This run uses the ASAP7 PDK with modified .lib files. The gates' delay, capacitance and power values were changed, so the results differ from those of the original ASAP7. The other PDK files (.lef, .gds, wire RC) are unchanged.

$ cat src/rtl/differentiator.sv
// differentiator: streaming y[n] = x[n] - x[n-DELAY] mod 2^WIDTH with valid/ready on both sides
module differentiator #(
  parameter int WIDTH = 10,
  parameter int DELAY = 1
) (
  input  logic             system1000,
  input  logic             system1000_rst,
  input  logic             clear,
  input  logic [WIDTH-1:0] input_0,
  input  logic             in_valid,
  output logic             in_ready,
  output logic [WIDTH-1:0] output_0,
  output logic             out_valid,
  input  logic             out_ready,
  output logic             primed
);
  localparam int PW = DELAY > 1 ? $clog2(DELAY) : 1;
  localparam int FW = $clog2(DELAY + 1);
  typedef enum logic [1:0] {EMPTY, FILLING, PRIMED} state_t;
  state_t state, state_next;
  logic [WIDTH-1:0] hist [DELAY];
  logic [PW-1:0] ptr;
  logic [FW-1:0] fill;
  logic accept;
  assign in_ready = !system1000_rst && !clear && (!out_valid || out_ready);
  assign accept = in_valid && in_ready;
  assign primed = state == PRIMED;
  always_comb begin
    state_next = state;
    if (clear) state_next = EMPTY;
    else if (accept && state != PRIMED) state_next = fill == FW'(DELAY - 1) ? PRIMED : FILLING;
  end
  always_ff @(posedge system1000 or posedge system1000_rst)
    if (system1000_rst) state <= EMPTY;
    else state <= state_next;
  always_ff @(posedge system1000 or posedge system1000_rst)
    if (system1000_rst) begin
      output_0 <= '0;
      out_valid <= 1'b0;
      ptr <= '0;
      fill <= '0;
      for (int i = 0; i < DELAY; i++) hist[i] <= '0;
    end else if (clear) begin
      out_valid <= 1'b0;
      ptr <= '0;
      fill <= '0;
      for (int i = 0; i < DELAY; i++) hist[i] <= '0;
    end else if (accept) begin
      output_0 <= input_0 - hist[ptr];
      hist[ptr] <= input_0;
      ptr <= ptr == PW'(DELAY - 1) ? '0 : ptr + 1'b1;
      fill <= primed ? fill : fill + 1'b1;
      out_valid <= 1'b1;
    end else if (out_ready) out_valid <= 1'b0;
endmodule

$ cat config.mk
export PLATFORM = asap7
export DESIGN_NAME = differentiator
export DESIGN_NICKNAME = d
export VERILOG_FILES = /design/src/rtl/differentiator.sv
export SDC_FILE = /design/constraint.sdc
export NUM_CORES = 1
export LEC_CHECK = 0
export BC_NLDM_LIB_FILES = /design/modified/asap7sc7p5t_AO_RVT_FF_nldm_211120.lib /design/modified/asap7sc7p5t_INVBUF_RVT_FF_nldm_220122.lib /design/modified/asap7sc7p5t_OA_RVT_FF_nldm_211120.lib /design/modified/asap7sc7p5t_SIMPLE_RVT_FF_nldm_211120.lib /design/modified/asap7sc7p5t_SEQ_RVT_FF_nldm_220123.lib
export BUFFER_PORTS_ARGS = -buffer_cell BUFx2_ASAP7_75t_R
export CAP_MARGIN = 20
export CORE_MARGIN = 1.2
export CORE_UTILIZATION = 50
export CORNER = BC
export DETAILED_ROUTE_END_ITERATION = 8
export PLACE_DENSITY = 0.7
export SETUP_SLACK_MARGIN = 2.0
export SLEW_MARGIN = 20
export SYNTH_ARGS = -nofsm -noshare
export SYNTH_HDL_FRONTEND = slang
export SYNTH_SLANG_ARGS = --single-unit
$ cat constraint.sdc
# times in ps, capacitances in fF
create_clock -name system1000 -period 513 [get_ports system1000]
set_clock_uncertainty 5 [all_clocks]
set_input_delay 51.3 -clock system1000 [delete_from_list [all_inputs] [get_ports system1000]]
set_output_delay 51.3 -clock system1000 [all_outputs]
set_load 5 [all_outputs]
$ cat asap7_excerpts/config.mk
# From asap7/config.mk (excerpt)
# A value set with ?= is a default, which the design's own settings replace.
export DONT_USE_CELLS          = *x1p*_ASAP7* *xp*_ASAP7*
export DONT_USE_CELLS          += SDF* ICG*
export IO_PLACER_H             ?= M4
export IO_PLACER_V             ?= M5
export PLACE_DENSITY ?= 0.60
export MIN_ROUTING_LAYER       ?= M2
export MIN_CLK_ROUTING_LAYER   ?= M4
export MAX_ROUTING_LAYER       ?= M7
$ cat asap7_excerpts/tech.lef
# From asap7/lef/asap7_tech_1x_201209.lef (excerpt)
LAYER M2
  TYPE ROUTING ;
  DIRECTION HORIZONTAL ;
  WIDTH 0.018 ;
  PITCH 0.045 0.036 ;
END M2
LAYER M3
  TYPE ROUTING ;
  DIRECTION VERTICAL ;
  PITCH 0.036 ;
  WIDTH 0.018 ;
END M3
LAYER M4
  TYPE ROUTING ;
  DIRECTION HORIZONTAL ;
  PITCH 0.048 ;
  WIDTH 0.024 ;
END M4
LAYER M5
  TYPE ROUTING ;
  DIRECTION VERTICAL ;
  PITCH 0.048 ;
  WIDTH 0.024 ;
END M5
LAYER M6
  TYPE ROUTING ;
  DIRECTION HORIZONTAL ;
  PITCH 0.064 ;
  WIDTH 0.032 ;
END M6
LAYER M7
  TYPE ROUTING ;
  DIRECTION VERTICAL ;
  PITCH 0.064 ;
  WIDTH 0.032 ;
  TYPE ROUTING ;
  DIRECTION VERTICAL ;
END M7
# From asap7/lef/asap7sc7p5t_28_R_1x_220121a.lef (excerpt)
SITE asap7sc7p5t
  CLASS CORE ;
  SIZE 0.054 BY 0.270 ;
END asap7sc7p5t
$ cat asap7_excerpts/setRC.tcl
# From asap7/setRC.tcl (excerpt)
# Resistance in kohm and capacitance in fF, per um of wire. Final timing uses extracted values instead.
set_layer_rc -layer M2 -resistance 4.62311E-02 -capacitance 1.84542E-01
set_layer_rc -layer M3 -resistance 3.63251E-02 -capacitance 1.53955E-01
set_layer_rc -layer M4 -resistance 2.03083E-02 -capacitance 1.89434E-01
set_layer_rc -layer M5 -resistance 1.93005E-02 -capacitance 1.71593E-01
set_layer_rc -layer M6 -resistance 1.18619E-02 -capacitance 1.76146E-01
set_layer_rc -layer M7 -resistance 1.25311E-02 -capacitance 1.47030E-01
set_wire_rc -signal -resistance 3.23151E-02 -capacitance 1.73323E-01
set_wire_rc -clock -resistance 5.13971E-02 -capacitance 1.44549E-01
$ cat asap7_excerpts/modified/cells.lib
/* Modified .lib (not the original ASAP7 values) */
/* An excerpt, not the whole library; the values are the modified ones that the flow read. It holds,
   for a selection of cell families, the type with the most total area after synthesis of run 1. It
   also covers part of the worst setup path after synthesis of run 1. Delay tables are given for
   some arcs of that path, cut to the rows and columns near its slews and loads. Where several
   tables fit an arc's edges, the slowest sets its delay; tables that set no delay on this path are
   left out. Further tables are examples, with their first few index points only. All files have the
   units and conditions of the first. Everything else is left out. */
/* /design/modified/asap7sc7p5t_AO_RVT_FF_nldm_211120.lib (modified) */
library (asap7sc7p5t_AO_RVT_FF_nldm_211120) {
  delay_model : table_lookup;
  capacitive_load_unit (1,ff);
  leakage_power_unit : "1pW";
  time_unit : "1ps";
  voltage_unit : "1V";
  input_threshold_pct_fall : 50;
  input_threshold_pct_rise : 50;
  nom_voltage : 0.77;
  output_threshold_pct_fall : 50;
  output_threshold_pct_rise : 50;
  slew_lower_threshold_pct_fall : 10;
  slew_lower_threshold_pct_rise : 10;
  slew_upper_threshold_pct_fall : 90;
  slew_upper_threshold_pct_rise : 90;
  lu_table_template (delay_template_7x7_x1) {
    variable_1 : input_net_transition;
    variable_2 : total_output_net_capacitance;
  }
  cell (AO21x1_ASAP7_75t_R) {
    area : 0.08748;
    leakage_power () {
      value : 87.7562;
    }
    pin (Y) {
      direction : output;
      function : "(A1 * A2) + (B)";
      max_capacitance : 46.08;
    }
    pin (A1) {
      direction : input;
      capacitance : 0.539407;
    }
    pin (A2) {
      direction : input;
      capacitance : 0.551731;
    }
    pin (B) {
      direction : input;
      capacitance : 0.551983;
    }
  }
  cell (AO32x1_ASAP7_75t_R) {
    area : 0.11664;
    pin (Y) {
      direction : output;
      function : "(A1 * A2 * A3) + (B1 * B2)";
      max_capacitance : 46.08;
      timing () {
        related_pin : "A2";
        timing_sense : positive_unate;
        timing_type : combinational;
        when : "(A1 * A3 * B1 * !B2)";
        cell_fall (delay_template_7x7_x1) {
          index_1 ("5, 10, 20");
          index_2 ("0.72, 1.44");
          values ( \
            "17.8133, 19.9597", \
            "18.8291, 20.9783", \
            "20.8502, 22.9932" \
          );
        }
      }
    }
    pin (A1) {
      direction : input;
      capacitance : 0.483662;
    }
    pin (A2) {
      direction : input;
      capacitance : 0.408671;
    }
    pin (A3) {
      direction : input;
      capacitance : 0.45018;
    }
    pin (B1) {
      direction : input;
      capacitance : 0.422741;
    }
    pin (B2) {
      direction : input;
      capacitance : 0.385487;
    }
  }
}
/* /design/modified/asap7sc7p5t_INVBUF_RVT_FF_nldm_220122.lib (modified) */
library (asap7sc7p5t_INVBUF_RVT_FF_nldm_211120) {
  lu_table_template (delay_template_7x7_x1) {
    variable_1 : input_net_transition;
    variable_2 : total_output_net_capacitance;
  }
  cell (BUFx12f_ASAP7_75t_R) {
    area : 0.26244;
    leakage_power () {
      value : 464.455;
    }
    pin (Y) {
      direction : output;
      function : "A";
      max_capacitance : 368.64;
      timing () {
        related_pin : "A";
        timing_sense : positive_unate;
        timing_type : combinational;
        cell_rise (delay_template_7x7_x1) {
          index_1 ("5, 10");
          index_2 ("5.76, 11.52");
          values ( \
            "8.94482, 10.358", \
            "10.1005, 11.5105" \
          );
        }
      }
    }
    pin (A) {
      direction : input;
      capacitance : 2.44564;
    }
  }
  cell (INVx1_ASAP7_75t_R) {
    area : 0.04374;
    leakage_power () {
      value : 30.9854;
    }
    pin (Y) {
      direction : output;
      function : "!A";
      max_capacitance : 46.08;
      timing () {
        related_pin : "A";
        timing_sense : negative_unate;
        timing_type : combinational;
        cell_rise (delay_template_7x7_x1) {
          index_1 ("5, 10, 20");
          index_2 ("0.72, 1.44");
          values ( \
            "3.29476, 4.54755", \
            "4.23236, 5.61434", \
            "5.55926, 7.39494" \
          );
        }
      }
    }
    pin (A) {
      direction : input;
      capacitance : 0.827296;
    }
  }
}
/* /design/modified/asap7sc7p5t_OA_RVT_FF_nldm_211120.lib (modified) */
library (asap7sc7p5t_OA_RVT_FF_nldm_211120) {
  lu_table_template (delay_template_7x7_x1) {
    variable_1 : input_net_transition;
    variable_2 : total_output_net_capacitance;
  }
  power_lut_template (power_template_7x7_x1) {
    variable_1 : input_transition_time;
    variable_2 : total_output_net_capacitance;
  }
  cell (OA21x2_ASAP7_75t_R) {
    area : 0.10206;
    leakage_power () {
      value : 67.484;
    }
    pin (Y) {
      direction : output;
      function : "(A1 * B) + (A2 * B)";
      max_capacitance : 92.16;
      timing () {
        related_pin : "A2";
        timing_sense : positive_unate;
        timing_type : combinational;
        cell_rise (delay_template_7x7_x1) {
          index_1 ("5, 10");
          index_2 ("1.44, 2.88, 5.76");
          values ( \
            "10.65, 12.4276, 15.4873", \
            "11.6148, 13.3921, 16.4484" \
          );
        }
      }
      internal_power () {
        related_pin : "B";
        when : "(!A1 * A2)";
        rise_power (power_template_7x7_x1) {
          index_1 ("5, 10, 20");
          index_2 ("1.44, 2.88, 5.76");
          values ( \
            "0.150348, 0.157306, 0.165059", \
            "0.146263, 0.152759, 0.160924", \
            "0.142969, 0.147618, 0.150481" \
          );
        }
      }
    }
    pin (A1) {
      direction : input;
      capacitance : 0.674009;
    }
    pin (A2) {
      direction : input;
      capacitance : 0.706854;
    }
    pin (B) {
      direction : input;
      capacitance : 0.69359;
    }
  }
}
/* /design/modified/asap7sc7p5t_SIMPLE_RVT_FF_nldm_211120.lib (modified) */
library (asap7sc7p5t_SIMPLE_RVT_FF_nldm_250407) {
  lu_table_template (delay_template_7x7) {
    variable_1 : input_net_transition;
    variable_2 : total_output_net_capacitance;
  }
  power_lut_template (power_template_7x7) {
    variable_1 : input_transition_time;
    variable_2 : total_output_net_capacitance;
  }
  cell (AND2x2_ASAP7_75t_R) {
    area : 0.08748;
    cell_leakage_power : 56.6615;
    leakage_power () {
      value : 56.6615;
    }
    pin (Y) {
      direction : output;
      function : "(A * B)";
      max_capacitance : 92.16;
      timing () {
        related_pin : "A";
        timing_sense : positive_unate;
        timing_type : combinational;
        cell_rise (delay_template_7x7) {
          index_1 ("5, 10, 20");
          index_2 ("1.44, 2.88");
          values ( \
            "9.67547, 11.3322", \
            "10.3213, 11.9764", \
            "11.4738, 13.1378" \
          );
        }
      }
    }
    pin (A) {
      direction : input;
      capacitance : 0.480698;
    }
    pin (B) {
      direction : input;
      capacitance : 0.490459;
    }
  }
  cell (MAJx2_ASAP7_75t_R) {
    area : 0.13122;
    cell_leakage_power : 79.4298;
    leakage_power () {
      value : 79.4298;
    }
    pin (Y) {
      direction : output;
      function : "(A * B) + (A * C) + (B * C)";
      max_capacitance : 92.16;
      timing () {
        related_pin : "C";
        timing_sense : positive_unate;
        timing_type : combinational;
        when : "(!A * B)";
        cell_fall (delay_template_7x7) {
          index_1 ("5, 10, 20");
          index_2 ("1.44, 2.88");
          values ( \
            "13.4403, 15.1964", \
            "14.3746, 16.1291", \
            "16.0598, 17.8106" \
          );
        }
      }
    }
    pin (A) {
      direction : input;
      capacitance : 0.633685;
    }
    pin (B) {
      direction : input;
      capacitance : 1.20067;
    }
    pin (C) {
      direction : input;
      capacitance : 1.03398;
    }
  }
  cell (NAND2x1_ASAP7_75t_R) {
    area : 0.08748;
    cell_leakage_power : 48.9253;
    leakage_power () {
      value : 48.9253;
    }
    pin (Y) {
      direction : output;
      function : "(!A) + (!B)";
      max_capacitance : 46.08;
      timing () {
        related_pin : "A";
        timing_sense : negative_unate;
        timing_type : combinational;
        cell_rise (delay_template_7x7) {
          index_1 ("5, 10");
          index_2 ("0.72, 1.44, 2.88");
          values ( \
            "6.51415, 8.19605, 11.4654", \
            "7.89094, 9.58289, 12.8745" \
          );
        }
      }
    }
    pin (A) {
      direction : input;
      capacitance : 1.11135;
    }
    pin (B) {
      direction : input;
      capacitance : 1.11297;
    }
  }
  cell (NOR2x1_ASAP7_75t_R) {
    area : 0.08748;
    cell_leakage_power : 25.2301;
    leakage_power () {
      value : 25.2301;
    }
    pin (Y) {
      direction : output;
      function : "(!A * !B)";
      max_capacitance : 46.08;
      timing () {
        related_pin : "A";
        timing_sense : negative_unate;
        timing_type : combinational;
        cell_rise (delay_template_7x7) {
          index_1 ("20, 40, 80");
          index_2 ("0.72, 1.44, 2.88");
          values ( \
            "10.3639, 12.8799, 17.3464", \
            "12.6481, 15.7439, 21.0876", \
            "15.3059, 19.4466, 26.2406" \
          );
        }
      }
    }
    pin (A) {
      direction : input;
      capacitance : 1.39448;
    }
    pin (B) {
      direction : input;
      capacitance : 1.41336;
    }
  }
  cell (OR2x2_ASAP7_75t_R) {
    area : 0.08748;
    cell_leakage_power : 85.4392;
    leakage_power () {
      value : 85.4392;
    }
    pin (Y) {
      direction : output;
      function : "(A) + (B)";
      max_capacitance : 92.16;
      timing () {
        related_pin : "A";
        timing_sense : positive_unate;
        timing_type : combinational;
        cell_rise (delay_template_7x7) {
          index_1 ("5, 10, 20");
          index_2 ("1.44, 2.88, 5.76");
          values ( \
            "9.99859, 11.6473, 14.5538", \
            "11.0911, 12.7355, 15.6474", \
            "13.1501, 14.7945, 17.6987" \
          );
        }
      }
    }
    pin (A) {
      direction : input;
      capacitance : 0.556895;
    }
    pin (B) {
      direction : input;
      capacitance : 0.554881;
    }
  }
  cell (TIEHIx1_ASAP7_75t_R) {
    area : 0.04374;
    cell_leakage_power : 0.743768;
    leakage_power () {
      value : 0.743768;
    }
    pin (H) {
      direction : output;
      function : "1";
    }
  }
  cell (XOR2x2_ASAP7_75t_R) {
    area : 0.16038;
    cell_leakage_power : 96.2092;
    leakage_power () {
      value : 96.2092;
    }
    pin (Y) {
      direction : output;
      function : "(A * !B) + (!A * B)";
      max_capacitance : 92.16;
      timing () {
        related_pin : "A";
        timing_sense : non_unate;
        timing_type : combinational;
        cell_rise (delay_template_7x7) {
          index_1 ("5, 10");
          index_2 ("1.44, 2.88, 5.76");
          values ( \
            "23.7056, 26.3587, 30.875", \
            "25.2114, 27.8687, 32.3841" \
          );
        }
      }
      internal_power () {
        related_pin : "B";
        rise_power (power_template_7x7) {
          index_1 ("5, 10, 20");
          index_2 ("1.44, 2.88");
          values ( \
            "0.761366, 0.769318", \
            "0.754157, 0.763715", \
            "0.750073, 0.75904" \
          );
        }
      }
    }
    pin (A) {
      direction : input;
      capacitance : 0.946035;
    }
    pin (B) {
      direction : input;
      capacitance : 1.02765;
    }
  }
}
/* /design/modified/asap7sc7p5t_SEQ_RVT_FF_nldm_220123.lib (modified) */
library (asap7sc7p5t_SEQ_RVT_FF_nldm_220123) {
  lu_table_template (delay_template_7x7) {
    variable_1 : input_net_transition;
    variable_2 : total_output_net_capacitance;
  }
  power_lut_template (passive_power_template_7x1) {
    variable_1 : input_transition_time;
  }
  cell (DFFASRHQNx1_ASAP7_75t_R) {
    area : 0.37908;
    leakage_power () {
      value : 135.376;
    }
    pin (QN) {
      direction : output;
      function : "IQN";
      max_capacitance : 46.08;
      timing () {
        related_pin : "CLK";
        timing_sense : non_unate;
        timing_type : rising_edge;
        cell_fall (delay_template_7x7) {
          index_1 ("5, 10");
          index_2 ("2.88, 5.76");
          values ( \
            "47.2242, 56.9538", \
            "48.7774, 58.5041" \
          );
        }
      }
    }
    pin (CLK) {
      direction : input;
      capacitance : 0.533341;
      internal_power () {
        when : "(!D * !RESETN * !SETN * !QN)";
        rise_power (passive_power_template_7x1) {
          index_1 ("5, 10, 20");
          values ( \
            "0.24084, 0.237355, 0.23398" \
          );
        }
      }
    }
    pin (D) {
      direction : input;
      capacitance : 0.660835;
    }
    pin (RESETN) {
      direction : input;
      capacitance : 0.851084;
    }
    pin (SETN) {
      direction : input;
      capacitance : 1.23433;
    }
    ff (IQN,IQNN) {
      clear : "!SETN";
      clocked_on : "CLK";
      next_state : "!D";
      preset : "!RESETN";
    }
  }
}
(results with the modified .lib)
; ---- Use of the excerpt's cells after synthesis of run 1
[synth_cells_by_type]
columns = cell, n, area_um2
row1 = DFFASRHQNx1, 23, 8.719
row2 = OA21x2, 17, 1.735
row3 = XOR2x2, 9, 1.443
row4 = AND2x2, 9, 0.787
row5 = INVx1, 18, 0.787
row6 = MAJx2, 4, 0.525
row7 = AO21x1, 5, 0.437
row8 = NAND2x1, 5, 0.437
row9 = OR2x2, 4, 0.350
row10 = BUFx12f, 1, 0.262
row11 = NOR2x1, 3, 0.262
row12 = AO32x1, 1, 0.117
row13 = TIEHIx1, 1, 0.044
row14 = other types (19), 48, 5.905
row15 = total, 148, 21.812

; ---- Slew, load and delay along the worst setup path after synthesis of run 1
; No wires, ideal clock.
[synth_path_start]
path_kind = reg-to-reg
launch_clk_at_ps = 0.0
[synth_path_arcs]
columns = cell, pins, edge_in_out, in_slew_ps, load_cap_fF, cell_delay_ps, t_out_ps
row1 = DFFASRHQNx1, CLK -> QN, rise -> fall, 0.0, 4.42, 50.9, 50.9
row2 = NOR2x1, A -> Y, fall -> rise, 34.5, 1.58, 15.5, 66.3
row3 = FAx1, CI -> CON, rise -> fall, 17.8, 1.91, 13.7, 80.0
row4 = MAJx2, C -> Y, fall -> fall, 19.9, 1.03, 15.5, 95.5
row5 = MAJx2, C -> Y, fall -> fall, 5.9, 2.22, 14.6, 110.1
row6 = AO32x1, A2 -> Y, fall -> fall, 7.8, 0.95, 19.0, 129.1
row7 = XOR2x2, A -> Y, fall -> rise, 8.7, 0.71, 23.5, 152.6
row8 = OA21x2, A2 -> Y, rise -> rise, 7.0, 0.66, 10.1, 162.7
[synth_path_end]
arrival_ps = 162.7
required_time_ps = 493.4
slack_ps = 330.7

(results with the modified .lib)
==> results of run 1 <==
==> routing by layer <==
layer  vias up  wire length, um
M1         572                -
M4          14               29
M2         820              153
M3          51              170
M6           0                0
M7           -                0
M5           0                8
==> cells in the final DEF, fill, tap and decap left out <==
cell,synthesis,routed
XOR2x1_ASAP7_75t_R,2,2
BUFx12f_ASAP7_75t_R,1,1
XNOR2x1_ASAP7_75t_R,1,1
AND2x2_ASAP7_75t_R,9,9
AO21x1_ASAP7_75t_R,5,5
AO32x1_ASAP7_75t_R,1,1
AO22x1_ASAP7_75t_R,1,1
OR4x1_ASAP7_75t_R,3,3
OR2x2_ASAP7_75t_R,4,4
NOR2x1_ASAP7_75t_R,3,3
XOR2x2_ASAP7_75t_R,9,9
OR3x1_ASAP7_75t_R,2,2
NOR3x1_ASAP7_75t_R,1,1
FAx1_ASAP7_75t_R,1,1
AND4x1_ASAP7_75t_R,4,4
INVx1_ASAP7_75t_R,18,18
MAJx2_ASAP7_75t_R,4,4
AO221x2_ASAP7_75t_R,1,1
OA21x2_ASAP7_75t_R,17,17
OAI21x1_ASAP7_75t_R,10,10
TIEHIx1_ASAP7_75t_R,1,23
XNOR2x2_ASAP7_75t_R,3,3
AOI211x1_ASAP7_75t_R,2,2
BUFx2_ASAP7_75t_R,3,31
NAND2x1_ASAP7_75t_R,5,5
DFFASRHQNx1_ASAP7_75t_R,23,23
OA222x2_ASAP7_75t_R,1,1
OA211x2_ASAP7_75t_R,7,7
AO21x2_ASAP7_75t_R,1,1
AND3x1_ASAP7_75t_R,3,3
==> power by group <==
part	switching, mW	leakage (nW)	internal (mW)
Sequential	0.00868	1.84	0.0483
Combinational	0.0451	7.42	0.0296
Clock	0.0215	0.155	0.00663
==> path summary, 6_finish.rpt <==
kind / startpoint / end / slack, ps
hold reg to reg: output_0[1] / output_0[1] / 38
max in group asynchronous: system1000_rst / hist[5] / 448
setup reg to reg: out_valid / output_0[5] / 317
setup / recovery: out_valid / output_0[5] / 317
min in group asynchronous: system1000_rst / out_valid / 35
hold / removal: input_0[9] / hist[9] / 25
==> area by class of cell <==
| type | count | area [sq um] |
|---|---|---|
| Sequential cell | 23 | 8.72 |
| Fill cell | 237 | 14.7 |
| Inverter | 18 | 0.787 |
| Tap cell | 46 | 1.34 |
| Timing Repair Buffer | 28 | 2.23 |
| Tie cell | 23 | 1.01 |
| Multi-Input combinational cell | 100 | 11.5 |
| Clock buffer | 4 | 0.292 |
==> synth_stat cells <==
cell	number
AND2x2_ASAP7_75t_R	9
AND3x1_ASAP7_75t_R	3
AND4x1_ASAP7_75t_R	4
AO21x1_ASAP7_75t_R	5
AO21x2_ASAP7_75t_R	1
AO221x2_ASAP7_75t_R	1
AO22x1_ASAP7_75t_R	1
AO32x1_ASAP7_75t_R	1
AOI211x1_ASAP7_75t_R	2
BUFx12f_ASAP7_75t_R	1
BUFx2_ASAP7_75t_R	3
BUFx4f_ASAP7_75t_R	1
BUFx6f_ASAP7_75t_R	1
DFFASRHQNx1_ASAP7_75t_R	23
FAx1_ASAP7_75t_R	1
INVx1_ASAP7_75t_R	18
MAJx2_ASAP7_75t_R	4
NAND2x1_ASAP7_75t_R	5
NOR2x1_ASAP7_75t_R	3
NOR3x1_ASAP7_75t_R	1
OA211x2_ASAP7_75t_R	7
OA21x2_ASAP7_75t_R	17
OA222x2_ASAP7_75t_R	1
OAI21x1_ASAP7_75t_R	10
OR2x2_ASAP7_75t_R	4
OR3x1_ASAP7_75t_R	2
OR4x1_ASAP7_75t_R	3
TIEHIx1_ASAP7_75t_R	1
XNOR2x1_ASAP7_75t_R	1
XNOR2x2_ASAP7_75t_R	3
XOR2x1_ASAP7_75t_R	2
XOR2x2_ASAP7_75t_R	9
==> state kept, by name (all words and copies together) (netlist names) <==
signal,flops
out_valid,1
state,2
hist,10
output_0,10
==> kinds of logic after synthesis <==
logic type / Yosys count / synth area share [%]
adder cells (fa/ha/maj): 5 / 3.34
buffers and inverters: 24 / 7.02
XOR/XNOR: 15 / 11.2
AND/OR/NAND/NOR: 34 / 14.4
AO/OA/AOI/OAI: 46 / 23.8
flip-flops: 23 / 40.0
other: 1 / 0.201
==> critical path, stage by stage (launching register included) <==
cell	delay (ps)
DFFASRHQNx1_ASAP7_75t_R	55
NOR2x1_ASAP7_75t_R	16
OR4x1_ASAP7_75t_R	56
BUFx12f_ASAP7_75t_R	23
OR4x1_ASAP7_75t_R	17
OA211x2_ASAP7_75t_R	18
==> results.txt, run 1 <==
total number of vias: 1457
Lkg Pwr: 9.41 nW
post-place setup slack: 312 ps
Worst Hold Slack: 25.0 ps
number of warnings issued by yosys: 1
Final Slew Violations: 0
number of non-filler instances in the completed layout: 242
CTS tree: done
Final Setup Violations: 0
CTS hold repair buffers: 0
maximum clock path buffer count: 2
unique cell type count in the Yosys netlist: 32
flip-flop and latch count after synthesis: 23
Core Box Area: 40.6 sq um
gr busiest metal: M2
wire length per cell: 1.50 um
post-synth design cell area: 21.8 sq um
Layout area overhead: 18.7%
number of gates resized after cts: 0
Initial Utilization: 53.8%
M2 track utilization from global routing: 13.1%
count of cells along the worst hold path: 2
nature of the critical path endpoint: register
Post-CTS Repair Setup Buffers: 0
unrepaired setup endpoints after global routing: no
total grt overflow: 0
routed wire length: 362 um
worst voltage drop across the vdd grid: 1.78 mV
number of global-route vias before repair: 1392
cell count after synthesis: 148
total power consumption of the routed design: 0.160 mW
max_slew headroom: 69.2%
slew at the pin closest to its max-slew limit: 98.6 ps
post-place instance area: 25.6 sq um
portion of the post-synthesis area used by sequential elements: 40.0%
cts bufs inserted: 3
Final #Nets: 213
Synth top area share: 40.0%
leading cell types by total area after synthesis: DFFASRHQNx1_ASAP7_75t_R, OA21x2_ASAP7_75t_R, XOR2x2_ASAP7_75t_R, OAI21x1_ASAP7_75t_R, OA211x2_ASAP7_75t_R
per-instance average area after synthesis: 0.147 sq um
Ports: 28
die footprint: 81.1 sq um
global routing usage on M3: 11.6%
critical path type: reg2reg
Pwr Density: 6170 nW/um^2
number of design rule violations left after detail routing: 0
Period minus WS final: 196 ps
critical-path maximum fanout: 19
largest net degree at the start of global routing: 24
# Max-Cap Violations: 0
Clk Tree Root Cell: BUFx2_ASAP7_75t_R
gp weighted congestion: 0.526
DP Cell Count: 238
startpoint type of the worst setup path: register
status: finished clean
post-route fraction of the period consumed by the critical path: 38.3%
Clock H-tree levels: 1
final standard cell utilization of the core: 63.8%
final total negative setup slack: 0 ps
finished layout cell area: 25.9 sq um
share of layout cells above drive strength 1: 44.9%
total half-perimeter wirelength after legalization and detailed placement: 278 um
residual antenna-violating net count after detailed routing: 0
1st-pass router iterations: 2
wire length of the first global-routing pass: 607 um
fraction of M4 tracks used by global routing: 1.86%
arrival time at the worst endpoint: 216 ps
Worst R2R Path Depth: 5
WP data required: 533 ps
number of core rows: 23
total of buffers placed on input and output ports: 27
total global routing track utilization: 5.82%
violation count after the first detailed-routing iteration: 10
max frequency: 5090 MHz
x dimension of the die: 9.00 um
Antenna diodes: 0
endpoints failing hold: 0
drt via density: 6.02
hold crit path type: in2reg
clock edge transition at the registers on the reported setup and hold paths: 24 ps
overall die height: 9.00 um
cell taking the most area after synthesis: DFFASRHQNx1_ASAP7_75t_R
insertion delay to the later sink of the worst-skew pair: 27 ps
number of sinks driven by the clock tree: 23
worst setup margin: 317 ps
Note: power is estimated with default switching activity, not from simulation.
==> run 2: changes to the inputs <==
PLACE_DENSITY = 0.73   (was 0.7)
clock period = 180 ps   (was 513 ps; I/O delays follow)
(results with the modified .lib)
==> run 2 against run 1 <==
Die area stayed put; largest power group unchanged; critical path type unchanged; critical endpoint is now output_0[6]; combinational power grew to 3.0 times the previous value; register-to-register slack worse by 320 ps.
==> results.txt, run 2 (synthesized netlist as in run 1, its figures left out) <==
Final #Nets: 229
Ports: 28
violation count after the first detailed-routing iteration: 24
cts bufs inserted: 3
max_slew headroom: 68.2%
overall die height: 9.00 um
Clk Tree Root Cell: BUFx2_ASAP7_75t_R
critical-path maximum fanout: 3
Final Setup Violations: 0
clock edge transition at the registers on the reported setup and hold paths: 22 ps
gp weighted congestion: 0.524
Core Box Area: 40.6 sq um
worst-path cell with the longest stage delay: DFFASRHQNx1_ASAP7_75t_R
drt via density: 6.11
insertion delay to the later sink of the worst-skew pair: 27 ps
number of design rule violations left after detail routing: 0
# Max-Cap Violations: 0
Layout area overhead: 23.6%
endpoints failing hold: 0
max frequency: 5590 MHz
total grt overflow: 0
maximum clock path buffer count: 2
share of layout cells above drive strength 1: 49.1%
Lkg Pwr: 10.0 nW
x dimension of the die: 9.00 um
post-route fraction of the period consumed by the critical path: 99.3%
critical path type: reg2reg
Antenna diodes: 0
most frequent standard cell in the layout excluding fill and tap cells: BUFx2_ASAP7_75t_R
1st-pass router iterations: 2
residual antenna-violating net count after detailed routing: 0
Initial Utilization: 53.8%
routed wire length: 387 um
total global routing track utilization: 6.37%
hold crit path type: in2reg
die footprint: 81.1 sq um
arrival time at the worst endpoint: 188 ps
largest incremental delay on the critical path: 49 ps
Clock H-tree levels: 1
number of global-route vias before repair: 1538
cell with the most instances on the worst path: MAJx2_ASAP7_75t_R
total of buffers placed on input and output ports: 27
CP Cell Sequence: NOR2x1 > FAx1 > MAJx2 > MAJx2 > AO32x1 > XOR2x2 > OA21x2
number of sinks driven by the clock tree: 23
startpoint type of the worst setup path: register
status: finished clean
final standard cell utilization of the core: 66.4%
Pwr Density: 17100 nW/um^2
worst voltage drop across the vdd grid: 5.46 mV
total half-perimeter wirelength after legalization and detailed placement: 290 um
slew at the pin closest to its max-slew limit: 102 ps
nature of the critical path endpoint: register
CTS tree: done
WP data required: 190 ps
number of core rows: 23
total number of vias: 1576
total power consumption of the routed design: 0.460 mW
wire length of the first global-routing pass: 674 um
Final Slew Violations: 0
Period minus WS final: 179 ps
registers with the most flip-flops: hist (10), output_0 (10), state (2)
largest net degree at the start of global routing: 24
most used cells in the layout excluding fill and tap cells: BUFx2_ASAP7_75t_R, DFFASRHQNx1_ASAP7_75t_R, TIEHIx1_ASAP7_75t_R, INVx1_ASAP7_75t_R, OA21x2_ASAP7_75t_R
unrepaired setup endpoints after global routing: yes
wire length per cell: 1.50 um
run 2: layer usage:
metal / GRT usage, % / up-vias / wire (um)
M2: 14.5 / 870 / 155
M1: - / 604 / -
M7: 0 / - / 0
M4: 1.81 / 16 / 32
M6: 0 / 0 / 0
M3: 13.1 / 86 / 189
M5: 1.56 / 0 / 9
run 2: per-stage QoR:
step / worst slack (ps) / setup TNS, ps / hold WS, ps / cell area, sq um / std cells
5_1_grt: -3.66 / -3.66 / 0.133 / 27.0 / 258
6_report: 1.18 / 0 / 1.57 / 27.0 / 258
4_1_cts: 0.416 / 0 / 0.628 / 26.9 / 257
3_3_place_gp: 6.56 / 0 / 23.6 / 25.8 / 242
2_1_floorplan: -2.32 / -2.32 / 13.4 / 22.8 / 170
3_5_place_dp: 3.37 / 0 / 23.7 / 25.8 / 242
run 2: cell type report:
type / instances / area (sq um)
Timing Repair Buffer: 44 / 3.30
Fill cell: 221 / 13.6
Multi-Input combinational cell: 100 / 11.5
Inverter: 18 / 0.787
Tie cell: 23 / 1.01
Clock buffer: 4 / 0.292
Sequential cell: 23 / 8.72
Tap cell: 46 / 1.34
run 2: timing repair:
action | CTS | global route
endpoints found under the hold margin | 10 | 1
setup endpoints to repair | 1 | 1
resized for setup | 0 | 0
hold buffers | 10 | 1
pin swaps | 3 | 2
setup buffers | 1 | 0
run 2: report_power, final:
group          switching, mW  internal (mW)
Clock                 0.0590         0.0189
Combinational          0.133         0.0884
Sequential            0.0232          0.138
run 2: final timing paths:
path                                start           to  slack, ps  cells past startpoint
setup / recovery                  hist[0]  output_0[6]          1                      7
hold / removal                 input_0[6]      hist[6]          2                      3
setup reg to reg                  hist[0]  output_0[6]          1                      7
hold reg to reg               output_0[1]  output_0[1]         37                      2
max in group asynchronous  system1000_rst      hist[2]        145                      2
min in group asynchronous  system1000_rst    out_valid          3                      2
run 2: worst max-delay path: cells and delay by family, from the launching register on:
kind                     cells  cell delay, ps
AO/OA/AOI/OAI                2              29
XOR/XNOR                     1              24
AND/OR/NAND/NOR              1              14
flip-flops                   1              49
adder cells (fa/ha/maj)      3              45
==> run 3: changes to the inputs <==
ABC_AREA = 1   (was default)
CORE_MARGIN = 1   (was 1.2)
RECOVER_POWER = 25   (was default)
(results with the modified .lib)
==> run 3 against run 2 <==
Power fell by 13%; highest routed layer unchanged; final area fell by 0.43%; via count rose by 0.13%; combinational power fell by 15%; final cell count rose by 6.6%; critical path type unchanged; largest power group unchanged; synthesized cell count rose by 18%; synthesized area rose by 2.0%; clock power rose by 0.8%; non-clock buffer count fell by 3; worst hold slack got worse by 0.69 ps.
==> results.txt, run 3 <==
leading cell types by total area after synthesis: DFFASRHQNx1_ASAP7_75t_R, NAND2x1_ASAP7_75t_R, INVx1_ASAP7_75t_R, AO32x1_ASAP7_75t_R, OAI21x1_ASAP7_75t_R
number of warnings issued by yosys: 1
unique cell type count in the Yosys netlist: 28
cts bufs inserted: 3
worst-path cell with the longest stage delay: DFFASRHQNx1_ASAP7_75t_R
filler cell count: 251
total of buffers placed on input and output ports: 27
Synth top area share: 39.2%
Antenna diodes: 0
violation count after the first detailed-routing iteration: 56
total global routing track utilization: 6.48%
clock edge transition at the registers on the reported setup and hold paths: 23 ps
Worst Hold Slack: 0.881 ps
number of design rule violations left after detail routing: 0
flip-flop and latch count after synthesis: 23
Core Box Area: 43.0 sq um
status: finished clean
critical-path maximum fanout: 15
overall die height: 8.67 um
number of gates resized after cts: 0
die footprint: 75.2 sq um
largest incremental delay on the critical path: 47 ps
Lkg Pwr: 9.88 nW
Pwr Density: 15000 nW/um^2
startpoint type of the worst setup path: register
number of global-route vias before repair: 1569
Final Slew Violations: 0
most common cell in the synthesized netlist: INVx1_ASAP7_75t_R
final total negative setup slack: 0 ps
arrival time at the worst endpoint: 177 ps
critical path type: reg2reg
cell taking the most area after synthesis: DFFASRHQNx1_ASAP7_75t_R
post-route fraction of the period consumed by the critical path: 92.6%
Reg area: 8.72 sq um
Post-CTS Repair Setup Buffers: 0
top_reg_cell synth: DFFASRHQNx1_ASAP7_75t_R
routed wire length: 368 um
nature of the critical path endpoint: register
unrepaired setup endpoints after global routing: no
Initial Utilization: 51.7%
Final #Nets: 244
proportion of synthesized flip-flops having asynchronous set or reset: 100%
largest net degree at the start of global routing: 24
x dimension of the die: 8.67 um
list of most frequent post-synthesis cells: INVx1_ASAP7_75t_R, DFFASRHQNx1_ASAP7_75t_R, NAND2x1_ASAP7_75t_R, BUFx2_ASAP7_75t_R
drt via density: 5.74
per-instance average area after synthesis: 0.128 sq um
1st-pass router iterations: 2
post-place setup slack: 19.1 ps
cell count after synthesis: 174
max frequency: 6000 MHz
finished layout cell area: 26.8 sq um
registers with the most flip-flops: hist (10), output_0 (10), state (2)
wire length of the first global-routing pass: 645 um
CTS tree: done
residual antenna-violating net count after detailed routing: 0
post-place instance area: 25.7 sq um
post-synth design cell area: 22.2 sq um
number of core rows: 24
insertion delay to the later sink of the worst-skew pair: 27 ps
total half-perimeter wirelength after legalization and detailed placement: 306 um
CP Cell Sequence: OA211x2 > NAND2x2 > INVx2 > OA21x2 > AO22x1 > INVx1
Ports: 28
gp weighted congestion: 0.476
number of non-filler instances in the completed layout: 275
worst voltage drop across the vdd grid: 3.11 mV
hold crit path type: in2reg
Period minus WS final: 167 ps
most frequent standard cell in the layout excluding fill and tap cells: BUFx2_ASAP7_75t_R
total power consumption of the routed design: 0.402 mW
Clock H-tree levels: 1
final standard cell utilization of the core: 62.4%
maximum clock path buffer count: 2
worst setup margin: 13.3 ps
WP data required: 190 ps
portion of the post-synthesis area used by sequential elements: 39.2%
Layout area overhead: 20.6%
number of sinks driven by the clock tree: 23
Final Setup Violations: 0
wire length per cell: 1.34 um
total grt overflow: 0
DP Cell Count: 259
slew at the pin closest to its max-slew limit: 60.9 ps
endpoints failing hold: 0
max_slew headroom: 81.0%
total area of multi-input combinational cells: 10.7 sq um
total number of vias: 1578
share of layout cells above drive strength 1: 34.4%
# Max-Cap Violations: 0
Clk Tree Root Cell: BUFx2_ASAP7_75t_R
most used cells in the layout excluding fill and tap cells: BUFx2_ASAP7_75t_R, INVx1_ASAP7_75t_R, DFFASRHQNx1_ASAP7_75t_R, TIEHIx1_ASAP7_75t_R, NAND2x1_ASAP7_75t_R
run 3: cell types whose count changed after synthesis, moves of 5 or more:
cell                 before  now
INVx1_ASAP7_75t_R        18   37
NAND2x1_ASAP7_75t_R       5   22
OA21x2_ASAP7_75t_R       17    2
AO32x1_ASAP7_75t_R        1   11
BUFx2_ASAP7_75t_R         3   13
AOI21x1_ASAP7_75t_R       0    5
run 3: where the power goes:
group	internal, mW	switching (mW)	leakage [nW]	total [mW]
combinational	0.0627	0.125	7.95	0.188
clock	0.0189	0.0596	0.155	0.0785
sequential	0.122	0.0132	1.77	0.135
run 3: final cells by class:
type	instances	share of cell area (%)
Multi-Input combinational cell	98	40.0
Sequential cell	23	32.5
Timing Repair Buffer	41	11.2
Inverter	38	6.25
Tap cell	48	5.21
Tie cell	23	3.75
Clock buffer	4	1.09
run 3: layer usage:
metal | global-route usage [%] | wire (um)
M7 | 0 | 0
M6 | 0 | 0
M5 | 2.55 | 17
M4 | 1.67 | 28
M3 | 13.6 | 186
M2 | 13.6 | 135
run 3: cell families after synthesis:
family                     share of synthesized area (%)
adders and majority gates                           3.87
AOI/OAI and AO/OA                                   21.0
and+or+nand+nor                                     16.8
xor gates and xnor gates                            6.62
buffers and inverters                               12.3
other                                              0.197
DFF                                                 39.2
run 3: final timing paths:
| path | slack [ps] | to | from | cells after the start |
|---|---|---|---|---|
| worst max-delay path | 13 | output_0[4] | out_valid | 6 |
| worst min-delay path | 0.9 | out_valid | clear | 3 |
| worst max register to register | 13 | output_0[4] | out_valid | 6 |
| worst min register to register | 33 | output_0[8] | output_0[8] | 1 |
| max in group asynchronous | 143 | hist[1] | system1000_rst | 4 |
| min in group asynchronous | 11 | output_0[5] | system1000_rst | 4 |
run 3: repair_timing:
| item | CTS | global route |
|---|---|---|
| endpoints found under the hold margin | 31 | 0 |
| endpoints found under the setup margin | 0 | 0 |
| hold buffers | 12 | 0 |
run 3: critical path: cells and delay by family (launching register included):
| family | cells | cell delay, ps |
|---|---|---|
| buf+inv | 2 | 18 |
| simple gates | 1 | 25 |
| flops | 1 | 47 |
| compound gates | 3 | 54 |
